`config.mk`:
```
export PLATFORM = asap7
export DESIGN_NAME = rv32i_mem_stage
export DESIGN_NICKNAME = d
export VERILOG_FILES = /design/src/rtl/rv32i_mem_stage.sv
export SDC_FILE = /design/constraint.sdc
export NUM_CORES = 1
export LEC_CHECK = 0
export BUFFER_PORTS_ARGS = -buffer_cell BUFx2_ASAP7_75t_R
export CORE_ASPECT_RATIO = 1.5
export CORE_MARGIN = 0.75
export CORE_UTILIZATION = 50
export CORNER = BC
export CTS_BUF_LIST = BUFx4_ASAP7_75t_R
export CTS_CLUSTER_DIAMETER = 25
export DETAILED_ROUTE_END_ITERATION = 7
export PLACE_DENSITY_LB_ADDON = 0.25
export SYNTH_ARGS = -nofsm -noshare
export SYNTH_HDL_FRONTEND = slang
export SYNTH_SLANG_ARGS = --single-unit
```
`constraint.sdc`:
```
# times in ps, capacitances in fF
create_clock -name clk -period 310 [get_ports clk]
set_input_delay 77.5 -clock clk [delete_from_list [all_inputs] [get_ports clk]]
set_output_delay 77.5 -clock clk [all_outputs]
set_load 5 [all_outputs]
```
`src/rtl/rv32i_mem_stage.sv`:
```
// RV32I memory-access stage: passes ALU results through, runs load/store
// transactions on the data bus with stall and timeout, and extends load data.
module rv32i_mem_stage #(
  parameter int unsigned TIMEOUT = 255
) (
  input  logic        clk,
  input  logic        rst,
  input  logic        ex_we,
  input  logic [4:0]  ex_waddr,
  input  logic [31:0] ex_wdata,
  input  logic [3:0]  ex_mem_op,
  input  logic [31:0] ex_mem_addr,
  input  logic [31:0] ex_store_data,
  output logic        mem_we,
  output logic [4:0]  mem_waddr,
  output logic [31:0] mem_wdata,
  output logic        stall_req,
  output logic        misalign,
  output logic        bus_err,
  output logic        dbus_req,
  output logic        dbus_we,
  output logic [31:0] dbus_addr,
  output logic [3:0]  dbus_be,
  output logic [31:0] dbus_wdata,
  input  logic [31:0] dbus_rdata,
  input  logic        dbus_ack
);

  // Counter only needs to hold 0..TIMEOUT-1; the abort fires on the edge it would reach TIMEOUT.
  localparam int unsigned CW = (TIMEOUT < 2) ? 1 : $clog2(TIMEOUT);

  typedef enum logic [1:0] {S_IDLE, S_REQ, S_DONE} state_t;

  state_t      state_q, state_d;
  logic [CW-1:0] cnt_q, cnt_d;
  logic [31:0] rdata_q, rdata_d;
  logic        err_q, err_d;
  logic        req_q, req_d;
  logic        bwe_q, bwe_d;
  logic [31:0] baddr_q, baddr_d;
  logic [3:0]  be_q, be_d;
  logic [31:0] bwdata_q, bwdata_d;

  logic is_load, is_store, is_byte, is_half, is_word, is_unsigned, is_mem, misaligned;
  logic [3:0]  be_c;
  logic [31:0] store_lane, load_lane, load_ext;
  logic        mem_we_c, stall_c, mis_c;
  logic [31:0] mem_wdata_c;

  always_comb begin
    is_load     = 1'b0;
    is_store    = 1'b0;
    is_byte     = 1'b0;
    is_half     = 1'b0;
    is_word     = 1'b0;
    is_unsigned = 1'b0;
    case (ex_mem_op)
      4'd1: begin is_load = 1'b1;  is_byte = 1'b1; end
      4'd2: begin is_load = 1'b1;  is_half = 1'b1; end
      4'd3: begin is_load = 1'b1;  is_word = 1'b1; end
      4'd4: begin is_load = 1'b1;  is_byte = 1'b1; is_unsigned = 1'b1; end
      4'd5: begin is_load = 1'b1;  is_half = 1'b1; is_unsigned = 1'b1; end
      4'd6: begin is_store = 1'b1; is_byte = 1'b1; end
      4'd7: begin is_store = 1'b1; is_half = 1'b1; end
      4'd8: begin is_store = 1'b1; is_word = 1'b1; end
      default: ;
    endcase
  end

  assign is_mem     = is_load | is_store;
  assign misaligned = (is_half & ex_mem_addr[0]) | (is_word & (|ex_mem_addr[1:0]));

  always_comb begin
    be_c       = 4'b1111;
    store_lane = ex_store_data;
    if (is_byte) begin
      be_c       = 4'b0001 << ex_mem_addr[1:0];
      store_lane = {4{ex_store_data[7:0]}};
    end else if (is_half) begin
      be_c       = 4'b0011 << ex_mem_addr[1:0];
      store_lane = {2{ex_store_data[15:0]}};
    end
  end

  // Load buffer holds the full word; the lane is picked from the still-stable EX address.
  assign load_lane = rdata_q >> {ex_mem_addr[1:0], 3'b000};

  always_comb begin
    load_ext = load_lane;
    if (is_byte) load_ext = {{24{load_lane[7] & ~is_unsigned}}, load_lane[7:0]};
    else if (is_half) load_ext = {{16{load_lane[15] & ~is_unsigned}}, load_lane[15:0]};
  end

  always_comb begin
    state_d     = state_q;
    cnt_d       = cnt_q;
    rdata_d     = rdata_q;
    err_d       = err_q;
    req_d       = req_q;
    bwe_d       = bwe_q;
    baddr_d     = baddr_q;
    be_d        = be_q;
    bwdata_d    = bwdata_q;
    mem_we_c    = 1'b0;
    mem_wdata_c = ex_wdata;
    stall_c     = 1'b0;
    mis_c       = 1'b0;
    case (state_q)
      S_IDLE: begin
        if (!is_mem) begin
          mem_we_c = ex_we;
        end else if (misaligned) begin
          mis_c = 1'b1;
        end else begin
          stall_c  = 1'b1;
          state_d  = S_REQ;
          cnt_d    = '0;
          req_d    = 1'b1;
          bwe_d    = is_store;
          baddr_d  = {ex_mem_addr[31:2], 2'b00};
          be_d     = be_c;
          bwdata_d = store_lane;
        end
      end
      S_REQ: begin
        stall_c = 1'b1;
        if (dbus_ack) begin
          rdata_d = dbus_rdata;
          req_d   = 1'b0;
          state_d = S_DONE;
        end else if (cnt_q == CW'(TIMEOUT - 1)) begin
          req_d   = 1'b0;
          err_d   = 1'b1;
          state_d = S_DONE;
        end else begin
          cnt_d = cnt_q + 1'b1;
        end
      end
      S_DONE: begin
        mem_wdata_c = load_ext;
        if (is_load && !err_q) mem_we_c = ex_we;
        err_d   = 1'b0;
        state_d = S_IDLE;
      end
      default: state_d = S_IDLE;
    endcase
  end

  always_ff @(posedge clk) begin
    if (rst) begin
      state_q  <= S_IDLE;
      cnt_q    <= '0;
      rdata_q  <= '0;
      err_q    <= 1'b0;
      req_q    <= 1'b0;
      bwe_q    <= 1'b0;
      baddr_q  <= '0;
      be_q     <= '0;
      bwdata_q <= '0;
    end else begin
      state_q  <= state_d;
      cnt_q    <= cnt_d;
      rdata_q  <= rdata_d;
      err_q    <= err_d;
      req_q    <= req_d;
      bwe_q    <= bwe_d;
      baddr_q  <= baddr_d;
      be_q     <= be_d;
      bwdata_q <= bwdata_d;
    end
  end

  assign mem_we     = rst ? 1'b0  : mem_we_c;
  assign mem_waddr  = rst ? 5'd0  : ex_waddr;
  assign mem_wdata  = rst ? 32'd0 : mem_wdata_c;
  assign stall_req  = rst ? 1'b0  : stall_c;
  assign misalign   = rst ? 1'b0  : mis_c;
  assign bus_err    = rst ? 1'b0  : (state_q == S_DONE) & err_q;
  assign dbus_req   = rst ? 1'b0  : req_q;
  assign dbus_we    = rst ? 1'b0  : bwe_q;
  assign dbus_addr  = rst ? 32'd0 : baddr_q;
  assign dbus_be    = rst ? 4'd0  : be_q;
  assign dbus_wdata = rst ? 32'd0 : bwdata_q;

endmodule

```
=== Word-level counts from Yosys, hierarchy flattened ===
Index checks and enable logic that the tools add are counted.

* Flip-flop bits (word level): 111
* Latch bits: 0
* Bits in writable memories: 0
* ROM bits: 0
* Input bits: 141
* Output and inout bits: 111
* Word-level logic and storage cells: 108
* Memories kept: 0

* $add $sub $neg: 1
* Multiply operators: 0
* Divide/modulo/power cells: 0
* Order comparisons: 0
* Equality and inequality tests: 17
* Shift-type cells: 3
* Mux-type cells: 51
* Bitwise operators: 9
* Reductions and logical operators: 18

{| class="wikitable"
|+ Operators by type and width
! operator !! number
|-
| $mux W32 || 8
|-
| $mux W8 || 4
|-
| $shr A32 B5 Y32 || 1
|-
| $mux W1 || 25
|-
| $eq A4 B3 Y1 const B || 4
|-
| $pmux W8 S2 || 1
|-
| $mux W4 || 3
|-
| $ne A2 B2 Y1 const B || 5
|-
| $reduce_and A3 Y1 || 3
|-
| $reduce_or A3 Y1 || 3
|-
| $add A8 B1 Y8 const B || 1
|-
| $eq A4 B2 Y1 const B || 2
|-
| $eq A8 B8 Y1 const B || 1
|-
| $mux W2 || 4
|-
| $pmux W1 S2 || 4
|-
| $reduce_or A2 Y1 || 3
|-
| $and A1 B1 Y1 || 5
|-
| $mux W5 || 1
|-
| $reduce_and A5 Y1 || 1
|-
| $reduce_or A5 Y1 || 1
|-
| $eq A4 B1 Y1 const B || 1
|-
| $eq A4 B4 Y1 const B || 1
|-
| $pmux W2 S2 || 1
|-
| $reduce_and A4 Y1 || 1
|-
| other kinds (12) || 15
|}

=== Longest topological paths before layout ===
Gate-level depths: netlist (run 1).

* Depth after elaboration: 9
* Depth in mapped cells: 9
* Gate-level depth less buffers: 6

=== Worst setup path before layout (run 1) ===
No wires, ideal clock.

* Path kind: input -> output
* Start point: input port ex_mem_addr[0]
* End point: output port mem_wdata[21]
* Data arrival time: 240.1 ps
* Data required time: 232.5 ps
* Slack: -7.6 ps
* Cell stages on the path: 7
* Path buffers: 1
* Cells stage by stage: INVx1 NAND2x1 OAI22x1 OAI22x1 OAI21x1 BUFx2 AO32x1

* Word-level cells in the longest chain between the ends: 6
* Elaborated cells on any way between the ends: 7
* Those cells by class: 1 x shift; 4 x mux; 2 x bitwise

{| class="wikitable"
|+ Ends and longest elaborated chain
! element !! line !! RTL
|-
| from (decl) || 12 || <nowiki>input logic [31:0] ex_mem_addr,</nowiki>
|-
| $shr A32 B5 Y32 (*) || 86 || <nowiki>assign load_lane = rdata_q >> {ex_mem_addr[1:0], 3'b000};</nowiki>
|-
| $and A1 B1 Y1 || 91 || <nowiki>else if (is_half) load_ext = {{16{load_lane[15] & ~is_unsigned}}, load_lane[15:0]};</nowiki>
|-
| $mux W32 || 91 ||
|-
| $mux W32 (*) || 90 || <nowiki>if (is_byte) load_ext = {{24{load_lane[7] & ~is_unsigned}}, load_lane[7:0]};</nowiki>
|-
| $mux W32 (*) || 108 || <nowiki>case (state_q)</nowiki>
|-
| $mux W32 (*) || 175 || <nowiki>assign mem_wdata = rst ? 32'd0 : mem_wdata_c;</nowiki>
|-
| to (decl) || 16 || <nowiki>output logic [31:0] mem_wdata,</nowiki>
|}

Every way passes the cells marked *; elsewhere a longest branch is shown, timed or not.

=== Final worst setup path (run 1) ===
* Start point: register rdata_q[15]
* End point: output port mem_wdata[26]

* Word-level cells in the longest chain between the ends: 6
* Elaborated cells on any way between the ends: 7
* Those cells by class: 1 x shift; 4 x mux; 2 x bitwise

{| class="wikitable"
|+ Ends and longest elaborated chain
! element !! line !! RTL
|-
| from (decl) || 36 || <nowiki>logic [31:0] rdata_q, rdata_d;</nowiki>
|-
| from (signal assigned) || 163 || <nowiki>rdata_q <= rdata_d;</nowiki>
|-
| $shr A32 B5 Y32 (*) || 86 ||
|-
| $and A1 B1 Y1 || 91 ||
|-
| $mux W32 || 91 ||
|-
| $mux W32 (*) || 90 ||
|-
| $mux W32 (*) || 108 ||
|-
| $mux W32 (*) || 175 ||
|}

Marked as above.

==> key figures, run 1 <==
Placed design
  • Pre-CTS WS: -22.4 ps
  • DP Area: between 100 and 150 µm²
  • GP Congestion: between 0.5 and 0.6
  • Buffers on Ports: 249
  • HPWL after DPL: ~1.9 mm

Finish
  • Share of layout cells above drive strength 1: around 57%
  • Cell area after layout: approximately 120 µm²
  • ANT cells: 0
  • Nets@finish: approximately 1100
  • Core Util, Final: 65.0%
  • Synth-to-layout area growth: 28.5%
  • Fillcell total: between 900 and 1000

Clock tree
  • Clock Latency Late Sink: about 53 ps
  • Max clock buf depth: 2
  • CTS sink count: roughly 110
  • Clock Root Buffer: BUFx4
  • CTS tree: done
  • Cts hold-fix bufs: 0
  • Clk pin slew, worst setup/hold paths: ~31 ps
  • Htree depth: 3
  • CTS Buf Count: 9

Synthesis
  • Seq/Total Area, Yosys: around 34%
  • Synth cell types: 36
  • Asr flop ratio synth: 0%
  • Synthesized area per cell: 0.129 µm²
  • Yosys reg bits: about 110
  • Synthesized netlist cell count: 740
  • Synth warnings: 1
  • Cell Area, Synth: 95.1 µm²
  • Main synth FF type: DFFHQNx1

Die
  • Die X: between 10 and 15 µm
  • Initial Util: 50.6%
  • Core ar.: around 190 µm²
  • Die area: 235 µm²
  • # rows: slightly above 60
  • Die H: roughly 18 µm
  • # IOs: ~250

Setup path
  • Worst-path fanout max: 8
  • Crit. End Element: output pin
  • Setup CP Type: flop to output pin
  • CP arrival: ~250 ps
  • Worst path cell trace: NAND2x1 > OA211x2 > OR2x2 > OAI22x1 > OAI21x1 > AO32x2 > BUFx6f
  • Startpoint types: flop
  • Required time of the critical path: about 230 ps
  • Internal reg-to-reg setup slack: approximately 85 ps
  • Slowest-stage cell, CP: DFFHQNx1
  • Buf/Inv on CP: 1
  • Largest delay share family, worst path: compound AO/OA/AOI/OAI gates
  • Reg-to-reg startpoint: cnt_q[3]
  • RR Endpoint: cnt_q[1]
  • Max stage delay on crit path: 49 ps
  • Worst R2R Path Depth: 5

Drt
  • Post-Route WL: ~2.4 mm
  • DRC Markers: 0
  • Initial DRT Pass Iterations: 4
  • Routed wire length per instance: ~2.1 µm
  • Routed Antenna Nets: 0
  • Vias: around 7900
  • Via-per-instance ratio: 7.01
  • Drt first-iter violations: between 100 and 150

Min path
  • Hold path depth: 2
  • Hold Path End: baddr_q[23]
  • Hold path startpoint: ex_mem_addr[23]
  • HP Class: primary input to flop

STA
  • Slew Limit Fails: 0
  • Fin crit period: between 300 and 400 ps
  • Worst slew pin tran: between 90 and 100 ps
  • RSZ-0062 raised after global routing: true
  • Worst setup margin: -15.2 ps
  • # setup viols final: 28
  • Clock Skew: around 4.6 ps
  • Slew HR: 68.8%
  • Setup TNS: -317 ps
  • Period utilisation layout: 105%
  • Final hold vios: 0
  • WHS: around 34 ps
  • Max Fclk: 3080 MHz

Global routing
  • Largest net degree at the start of global routing: 53
  • First-pass GRT wire length: about 3.7 mm
  • Congestion Overflow GR: 0
  • Vias in the first global route: 7490
  • GRT Total Usage: between 10% and 20%

Outcome
  • Status: finished, violations left
  • Failing checks: negative setup slack

Power and ir drop
  • Sw Ratio: between 30% and 40%
  • Sequential power share: between 40 and 50%
  • Net Sw Power: approximately 0.53 mW
  • P per Cell Area: between 10000 and 15000 nW/µm²
  • Gate power share: approximately a third
  • Int Power: ~0.97 mW
  • Peak supply drop: between 0.008 and 0.009 V
  • Lkg Pwr: between 70 and 80 nW
  • Clk pwr share: around 23%

Job
  • Max_cap viols: 0
[how the worst max path moves through the flow]
stage                   startpoint       endpoint  slack [ps]  cells past startpoint
floorplan           ex_mem_addr[1]  mem_wdata[24]         0.9                      7
CTS                    rdata_q[31]  mem_wdata[21]         -16                      7
detailed placement  ex_mem_addr[0]  mem_wdata[30]         -22                      8
global placement    ex_mem_addr[0]  mem_wdata[30]         -20                      8
finish                 rdata_q[15]  mem_wdata[26]         -15                      7
global route           rdata_q[31]  mem_wdata[26]         -21                      7
[synth_stat cells (6+ instances only)]
library cell  instances  share of area [%]
AND2x2               51                4.7
AND4x1                6               0.64
AO21x1               50                4.6
AO32x1               18                2.2
AOI21x1              18                2.2
AOI221x1              7                1.5
BUFx2                57                4.4
BUFx6f                7                1.1
DFFHQNx1            111                 34
INVx1                28                1.3
NAND2x1              54                5.0
NOR2x1              100                9.2
OA211x2              57                7.0
OA21x2               43                4.6
OA22x2               50                7.7
OAI22x1              11                1.7
OR2x2                 9               0.83
OR3x1                22                2.0
[placed cells by master, fill, tap and decap left out, drive strengths merged, types with 18 or more instances in the layout]
cell type	count
AND2	53
AO21	51
AO32	18
AOI21	18
BUF	319
DFFHQN	111
INV	31
NAND2	54
NOR2	100
OA21	43
OA211	57
OA22	50
OR3	23
[sequential cells by signal (all words and copies together), names as in the netlist]
name and flops:
bwdata_q 32, rdata_q 32, baddr_q 30, cnt_q 8, be_q 4, state_q 2
bwe_q 1, err_q 1, req_q 1
[per-layer routing]
layer | GRT usage [%] | routed length [µm] | vias up
M1 | - | - | 3134
M2 | 23.4 | 799 | 4140
M3 | 27.7 | 1280 | 453
M4 | 3.95 | 196 | 144
M5 | 4.52 | 130 | 0
M6 | 0 | 0 | 0
M7 | 0 | 0 | -
[layout make-up]
| type | instances | area, µm² | area share [%] |
|---|---|---|---|
| timing repair buffer | 310 | 25.6 | 20.9 |
| multi-input combinational | 531 | 56.2 | 46.0 |
| tap | 124 | 3.62 | 2.96 |
| clock inverter | 7 | 2.04 | 1.67 |
| clock buffer | 9 | 0.919 | 0.752 |
| tie | 2 | 0.0875 | 0.0716 |
| sequential | 111 | 32.4 | 26.5 |
| inverter | 29 | 1.36 | 1.11 |
[power groups by stage]
stage | clock network (mW) | registers (mW) | logic (mW)
global placement | 0 | 0.684 | 0.475
finish | 0.338 | 0.663 | 0.497
global route | 0.355 | 0.666 | 0.515
detailed placement | 0 | 0.684 | 0.478
floorplan | 0 | 0.678 | 0.364
CTS | 0.340 | 0.663 | 0.494
[stage by stage]
stage               total power [mW]  std cells
floorplan                       1.04        741
global placement                1.16       1100
detailed placement              1.16       1100
CTS                             1.50       1120
global route                    1.54       1123
finish                          1.50       1123
[cells by family (layout without fill, tap and decap cells)]
group,Yosys count,count (layout),share of synthesized area (%)
buf+inv,98,355,7.28
other cells,1,2,0.0460
simple gates,258,258,24.3
xor+xnor,5,5,0.843
flops,111,111,34.0
compound gates,267,268,33.5
[timing repair]
| item | in CTS | in global routing |
|---|---|---|
| pin swaps | 29 | 9 |
| endpoints found under the setup margin | 35 | 35 |
| cloned | 1 | 0 |
| setup buffers | 3 | 3 |
| gates resized for setup | 71 | 8 |
(Power assumes the default switching activity.)
==> run 2: changes to the inputs <==
- CORE_UTILIZATION: 50 -> 53
- SETUP_SLACK_MARGIN: default -> 2.0
==> key figures, run 2 (synthesized netlist as in run 1, its figures left out) <==
Drt
  • Routed Antenna Nets: 0 (unchanged)
  • Vias: 7912 (+0.52%)
  • Drt first-iter violations: 151 (+28%)
  • Routed wire length per instance: 2.13 µm (-0.49%)
  • DRC Markers: 0 (unchanged)
  • Initial DRT Pass Iterations: 4 (unchanged)
  • Post-Route WL: 2.39 mm (-0.58%)
  • Via-per-instance ratio: 7.05 (+0.61%)

Power and ir drop
  • Net Sw Power: 0.502 mW (-4.5%)
  • Sequential power share: 45.3% (+1.0 points)
  • Peak supply drop: 0.00633 V (-25%)
  • Gate power share: 34.1% (+0.9 points)
  • Lkg Pwr: 76.4 nW (+0.89%)
  • Sw Ratio: 34.3% (-0.83 points)
  • Clk pwr share: 20.6% (-1.9 points)
  • P per Cell Area: 12000 nW/µm² (-2.0%)
  • Int Power: 0.963 mW (-0.91%)

Global routing
  • GRT Total Usage: 12.8% (+0.41 points)
  • Congestion Overflow GR: 0 (unchanged)
  • Vias in the first global route: 7619 (+1.7%)
  • Largest net degree at the start of global routing: 55 (+3.8%)
  • First-pass GRT wire length: 3.64 mm (-2.0%)

Setup path
  • Reg-to-reg startpoint: cnt_q[3]
  • Max stage delay on crit path: 47 ps (-2 ps)
  • Worst R2R Path Depth: 5 (unchanged)
  • Startpoint types: flop
  • CP arrival: 246 ps (about the same)
  • Slowest-stage cell, CP: DFFHQNx1
  • Worst path cell trace: NAND2x1 > OA211x2 > OR2x2 > OAI22x1 > OAI21x1 > AO32x2 > BUFx6f
  • RR Endpoint: cnt_q[1]
  • Required time of the critical path: 233 ps (about the same)
  • Setup CP Type: flop to output pin
  • Worst-path fanout max: 8 (unchanged)
  • Internal reg-to-reg setup slack: 85 ps (about the same)
  • Crit. End Element: output pin

Finish
  • ANT cells: 0 (unchanged)
  • Synth-to-layout area growth: 28.2%
  • Most frequent cells in the layout: 222 x BUFx2, 109 x DFFHQNx1, 100 x NOR2x1
  • Nets@finish: 1138 (+0.26%)
  • Cell area after layout: 122 µm² (-0.22%)
  • Core Util, Final: 69.0% (+4.0 points)
  • Biggest registers after layout: bwdata_q (32), rdata_q (32), baddr_q (30)
  • Most common cell after layout, fill and taps aside: BUFx2
  • Share of layout cells above drive strength 1: 56.8% (about the same)

Clock tree
  • CTS sink count: 111 (unchanged)
  • CTS tree: done
  • Clk pin slew, worst setup/hold paths: 30 ps (-2 ps)
  • Htree depth: 3 (unchanged)
  • Clock Root Buffer: BUFx4
  • CTS Buf Count: 9 (unchanged)
  • Max clock buf depth: 2 (unchanged)
  • Clock Latency Late Sink: 52 ps (-2 ps)

Min path
  • Hold Path End: baddr_q[30]
  • Hold path startpoint: ex_mem_addr[30]
  • HP Class: primary input to flop
  • Hold path depth: 2 (unchanged)

STA
  • Fin crit period: 324 ps (-1.38 ps)
  • RSZ-0062 raised after global routing: true
  • # setup viols final: 24 (-14%)
  • Worst setup margin: -13.8 ps (+1.38 ps)
  • Period utilisation layout: 104% (-0.44 points)
  • Clock Skew: 3.84 ps (-0.720 ps)
  • Slew Limit Fails: 0 (unchanged)
  • Final hold vios: 0 (unchanged)
  • Slew HR: 71.5% (+2.7 points)
  • Max Fclk: 3090 MHz (+0.43%)
  • Worst slew pin tran: 91.0 ps (-8.66 ps)

Outcome
  • Status: finished, violations left
  • Failing checks: negative setup slack

Die
  • Die X: 12.4 µm (-2.5%)
  • Die H: 17.9 µm (-2.6%)
  • # IOs: 252 (unchanged)
  • Initial Util: 53.8% (+3.2 points)
  • Core ar.: 177 µm² (-6.0%)
  • Die area: 223 µm² (-5.1%)
  • # rows: 60 (-3.2%)

Job
  • Max_cap viols: 0 (unchanged)

Placed design
  • Buffers on Ports: 249 (unchanged)
  • HPWL after DPL: 1.82 mm (-1.9%)
  • GP Congestion: 0.591 (+3.1%)
  • DP Area: 117 µm² (about the same)
-- run 2: what timing repair did --
item,in CTS,in global routing
resized for setup,70,18
setup endpoints to repair,35,34
pin swaps,29,18
hold buffers,0,0
endpoints found under the hold margin,0,0
gates cloned,1,0
setup buffers,3,7
-- run 2: how the worst max path moves through the flow --
stage                               end            from  slack [ps]  cells after the start
after global routing      mem_wdata[26]     rdata_q[31]         -22                      7
after floorplan           mem_wdata[21]  ex_mem_addr[1]           3                      7
final                     mem_wdata[25]     rdata_q[31]         -14                      7
after global placement    mem_wdata[22]  ex_mem_addr[0]         -21                      8
after detailed placement  mem_wdata[29]  ex_mem_addr[0]         -24                      8
after CTS                 mem_wdata[29]     rdata_q[31]         -12                      7
-- run 2: power by group through the flow --
stage / combinational [mW] / clock [mW] / sequential, mW
2_1_floorplan: 0.364 / 0 / 0.678
3_3_place_gp: 0.474 / 0 / 0.684
3_5_place_dp: 0.476 / 0 / 0.685
4_1_cts: 0.492 / 0.306 / 0.663
5_1_grt: 0.518 / 0.320 / 0.666
6_report: 0.500 / 0.302 / 0.663
-- run 2: area by class of cell --
cell class	count	area, µm²
clock buffers	9	0.919
flip-flops and latches	111	32.4
inverters	29	1.36
multi-input cells	531	56.2
well taps	120	3.50
clock inverters	7	1.15
fillers	962	54.8
repair buffers	313	26.3
tie cells	2	0.0875
-- run 2: stage by stage --
step	cells	total power, mW	setup TNS (ps)	worst slack [ps]	hold slack (ps)
global placement	1095	1.16	-485	-21.4	44.0
floorplan	741	1.04	0	2.74	42.4
detailed placement	1095	1.16	-553	-24.4	45.1
CTS	1115	1.46	-253	-12.5	35.5
finish	1122	1.46	-253	-13.8	35.9
global route	1122	1.50	-455	-21.7	33.2
-- run 2: metal layers --
metal / up-vias / GRT usage (%) / part of all wire (%) / routed length (µm)
M7: - / 0 / 0 / 0
M6: 0 / 0 / 0 / 0
M5: 0 / 4.78 / 5.2 / 125
M4: 147 / 3.48 / 9.6 / 230
M3: 504 / 28.5 / 53 / 1270
M2: 4121 / 24.9 / 32 / 766
M1: 3140 / - / - / -
-- run 2: critical path, delay by kind of cell (launching register included) --
kind / cells / cell delay [ps]
buf+inv: 1 / 15
compound gates: 4 / 100
flops: 1 / 47
simple gates: 2 / 29
==> run 3: changes to the inputs <==
- BUFFER_PORTS_ARGS: -buffer_cell BUFx2_ASAP7_75t_R -> default
- CORE_UTILIZATION: 53 -> 60
- DONT_BUFFER_PORTS: default -> 1
- clock period: 310 -> 333 ps (I/O delays scaled with it)
==> key figures, run 3 (synthesized netlist as in run 1, its figures left out) <==
Outcome
  • Status: finished clean

Clock tree
  • CTS tree: done
  • CTS sink count: 111 (unchanged)
  • Clock Latency Late Sink: 51 ps (about the same)
  • CTS Buf Count: 9 (unchanged)
  • Clk pin slew, worst setup/hold paths: 29 ps (about the same)
  • Max clock buf depth: 2 (unchanged)
  • Clock Root Buffer: BUFx4
  • Htree depth: 3 (unchanged)

Finish
  • Multi-input gate area: 55.9 µm² (-0.54%)
  • Share of layout cells above drive strength 1: 37.3% (-19 points)
  • Biggest registers after layout: bwdata_q (32), rdata_q (32), baddr_q (30)
  • Most frequent cells in the layout: 108 x DFFHQNx1, 100 x NOR2x1, 57 x OA211x2
  • Synth-to-layout area growth: 2.34%
  • Fillcell total: 829 (-14%)
  • Most common cell after layout, fill and taps aside: DFFHQNx1
  • Nets@finish: 841 (-26%)
  • ANT cells: 0 (unchanged)
  • Seq. cell area: 32.4 µm² (about the same)

Die
  • Die area: 199 µm² (-11%)
  • # rows: 56 (-6.7%)
  • Die X: 11.8 µm (-5.3%)
  • # IOs: 252 (unchanged)
  • Core ar.: 155 µm² (-12%)
  • Die H: 16.9 µm (-5.5%)
  • Initial Util: 61.3% (+7.5 points)

Power and ir drop
  • Peak supply drop: 0.00513 V (-19%)
  • Gate power share: 27.5% (-6.6 points)
  • Lkg Pwr: 57.7 nW (-25%)
  • Net Sw Power: 0.421 mW (-16%)
  • Sequential power share: 50.0% (+4.7 points)
  • Overall Power: 1.24 mW (-16%)
  • Sw Ratio: 34.0% (-0.22 points)
  • Clk pwr share: 22.5% (+1.9 points)
  • P per Cell Area: 12700 nW/µm² (+5.7%)
  • Int Power: 0.815 mW (-15%)

Setup path
  • Crit. End Element: output pin
  • CP Launch Point: rdata_q[31]
  • Required time of the critical path: 250 ps (+17 ps)
  • Reg-to-reg startpoint: cnt_q[3]
  • Startpoint types: flop
  • Worst R2R Path Depth: 5 (unchanged)
  • Internal reg-to-reg setup slack: 104 ps (+19 ps)
  • CP arrival: 238 ps (-8 ps)
  • Worst-path fanout max: 16 (+8)
  • RR Endpoint: cnt_q[1]
  • Setup CP Type: flop to output pin

Placed design
  • Buffers on Ports: 0 (-100%)
  • GP Congestion: 0.622 (+5.3%)
  • HPWL after DPL: 1.65 mm (-9.4%)
  • Pre-CTS WS: 19.0 ps (+43.3 ps)

Drt
  • Vias: 6647 (-16%)
  • Initial DRT Pass Iterations: 5 (+1)
  • Post-Route WL: 2.16 mm (-9.9%)
  • Via-per-instance ratio: 8.14 (+15%)
  • Routed Antenna Nets: 0 (unchanged)
  • DRC Markers: 0 (unchanged)
  • Drt first-iter violations: 213 (+41%)
  • Routed wire length per instance: 2.64 µm (+24%)

Job
  • Max_cap viols: 0 (unchanged)

STA
  • Worst slew pin tran: 93.2 ps (+2.12 ps)
  • Max Fclk: about 3100 MHz
  • Period utilisation layout: a little over nine tenths
  • Slew HR: 70.9% (-0.66 points)
  • Worst setup margin: 11.4 ps (+25.2 ps)
  • Setup TNS: 0 ps (+253 ps)
  • Final hold vios: 0 (unchanged)
  • RSZ-0062 raised after global routing: false
  • Slew Limit Fails: 0 (unchanged)
  • Fin crit period: ~320 ps
  • Clock Skew: 3.43 ps (-0.407 ps)
  • # setup viols final: 0 (-100%)
  • WHS: 30.3 ps (-5.64 ps)

Global routing
  • GRT Total Usage: 12.9% (+0.15 points)
  • Largest net degree at the start of global routing: 89 (+62%)
  • M2 Use GR: 24.1% (-0.81 points)
  • Vias in the first global route: 6403 (-16%)
  • GR M4 Demand/Resource: 4.87% (+1.4 points)
  • Most Used Layer, Global Route: M3
  • GRT M3 Usage: 27.9% (-0.57 points)
  • First-pass GRT wire length: 3.27 mm (-10%)
  • Congestion Overflow GR: 0 (unchanged)

Min path
  • Hold Path End: bwdata_q[3]
  • Hold path startpoint: ex_store_data[3]
  • HP Class: primary input to flop
  • Hold path depth: 1 (-1)
[run 3: cell types whose count changed in the layout (fill, tap and decap cells not counted), moves of 2 or more]
cell	previous run	this run
AO32x1	8	17
AO32x2	10	1
BUFx2	222	0
BUFx3	55	11
BUFx6f	34	5
INVx1	25	27
INVx3	3	1
INVx4	0	2
INVx5	2	0
[run 3: what timing repair did]
action | in CTS | in global routing
pin swaps | 2 | 0
setup buffers | 1 | 2
resized for setup | 3 | 3
hold buffers | 0 | 0
endpoints found under the setup margin | 32 | 25
cloned | 0 | 0
[run 3: worst max-delay path, stage by stage, from the launching register on]
cell      delay, ps
DFFHQNx2         49
NAND2x1           8
OA211x2          28
OR2x2            20
OAI22x1          13
OAI21x1           9
BUFx6f           17
AO32x1           37
[run 3: metal layers]
metal / up-vias / wire length (µm) / part of all wire [%]
M4: 141 / 255 / 12
M5: 0 / 153 / 7.1
M7: - / 0 / 0
M3: 495 / 1090 / 51
M2: 3467 / 652 / 30
M1: 2544 / - / -
M6: 0 / 0 / 0
[run 3: cell type report]
type                            count  share of cell area (%)
Clock buffer                        9                   0.943
Clock inverter                      7                    1.39
Tap cell                          112                    3.35
Sequential cell                   111                    33.3
Multi-Input combinational cell    530                    57.4
Inverter                           29                    1.33
Tie cell                            2                  0.0898
Timing Repair Buffer               17                    2.19
[run 3: how the worst max path moves through the flow]
stage,end,depth (start not counted)
floorplan,mem_wdata[21],7
global placement,mem_wdata[20],6
detailed placement,mem_wdata[24],6
CTS,mem_wdata[25],5
global route,mem_wdata[21],5
finish,mem_wdata[20],7
[run 3: metrics by stage]
step                cell area (µm²)  cells  utilization (%)
global route                   97.4    817             62.8
CTS                            97.1    815             62.6
floorplan                      95.2    741                -
global placement               94.6    798             61.0
finish                         97.4    817             62.8
detailed placement             94.6    798             61.0
[run 3: power groups by stage]
stage | Clock (mW) | Sequential, mW | Combinational (mW)
after floorplan | 0 | 0.632 | 0.338
after global placement | 0 | 0.637 | 0.333
after detailed placement | 0 | 0.637 | 0.336
after CTS | 0.282 | 0.618 | 0.339
after global routing | 0.296 | 0.621 | 0.352
final | 0.278 | 0.618 | 0.340
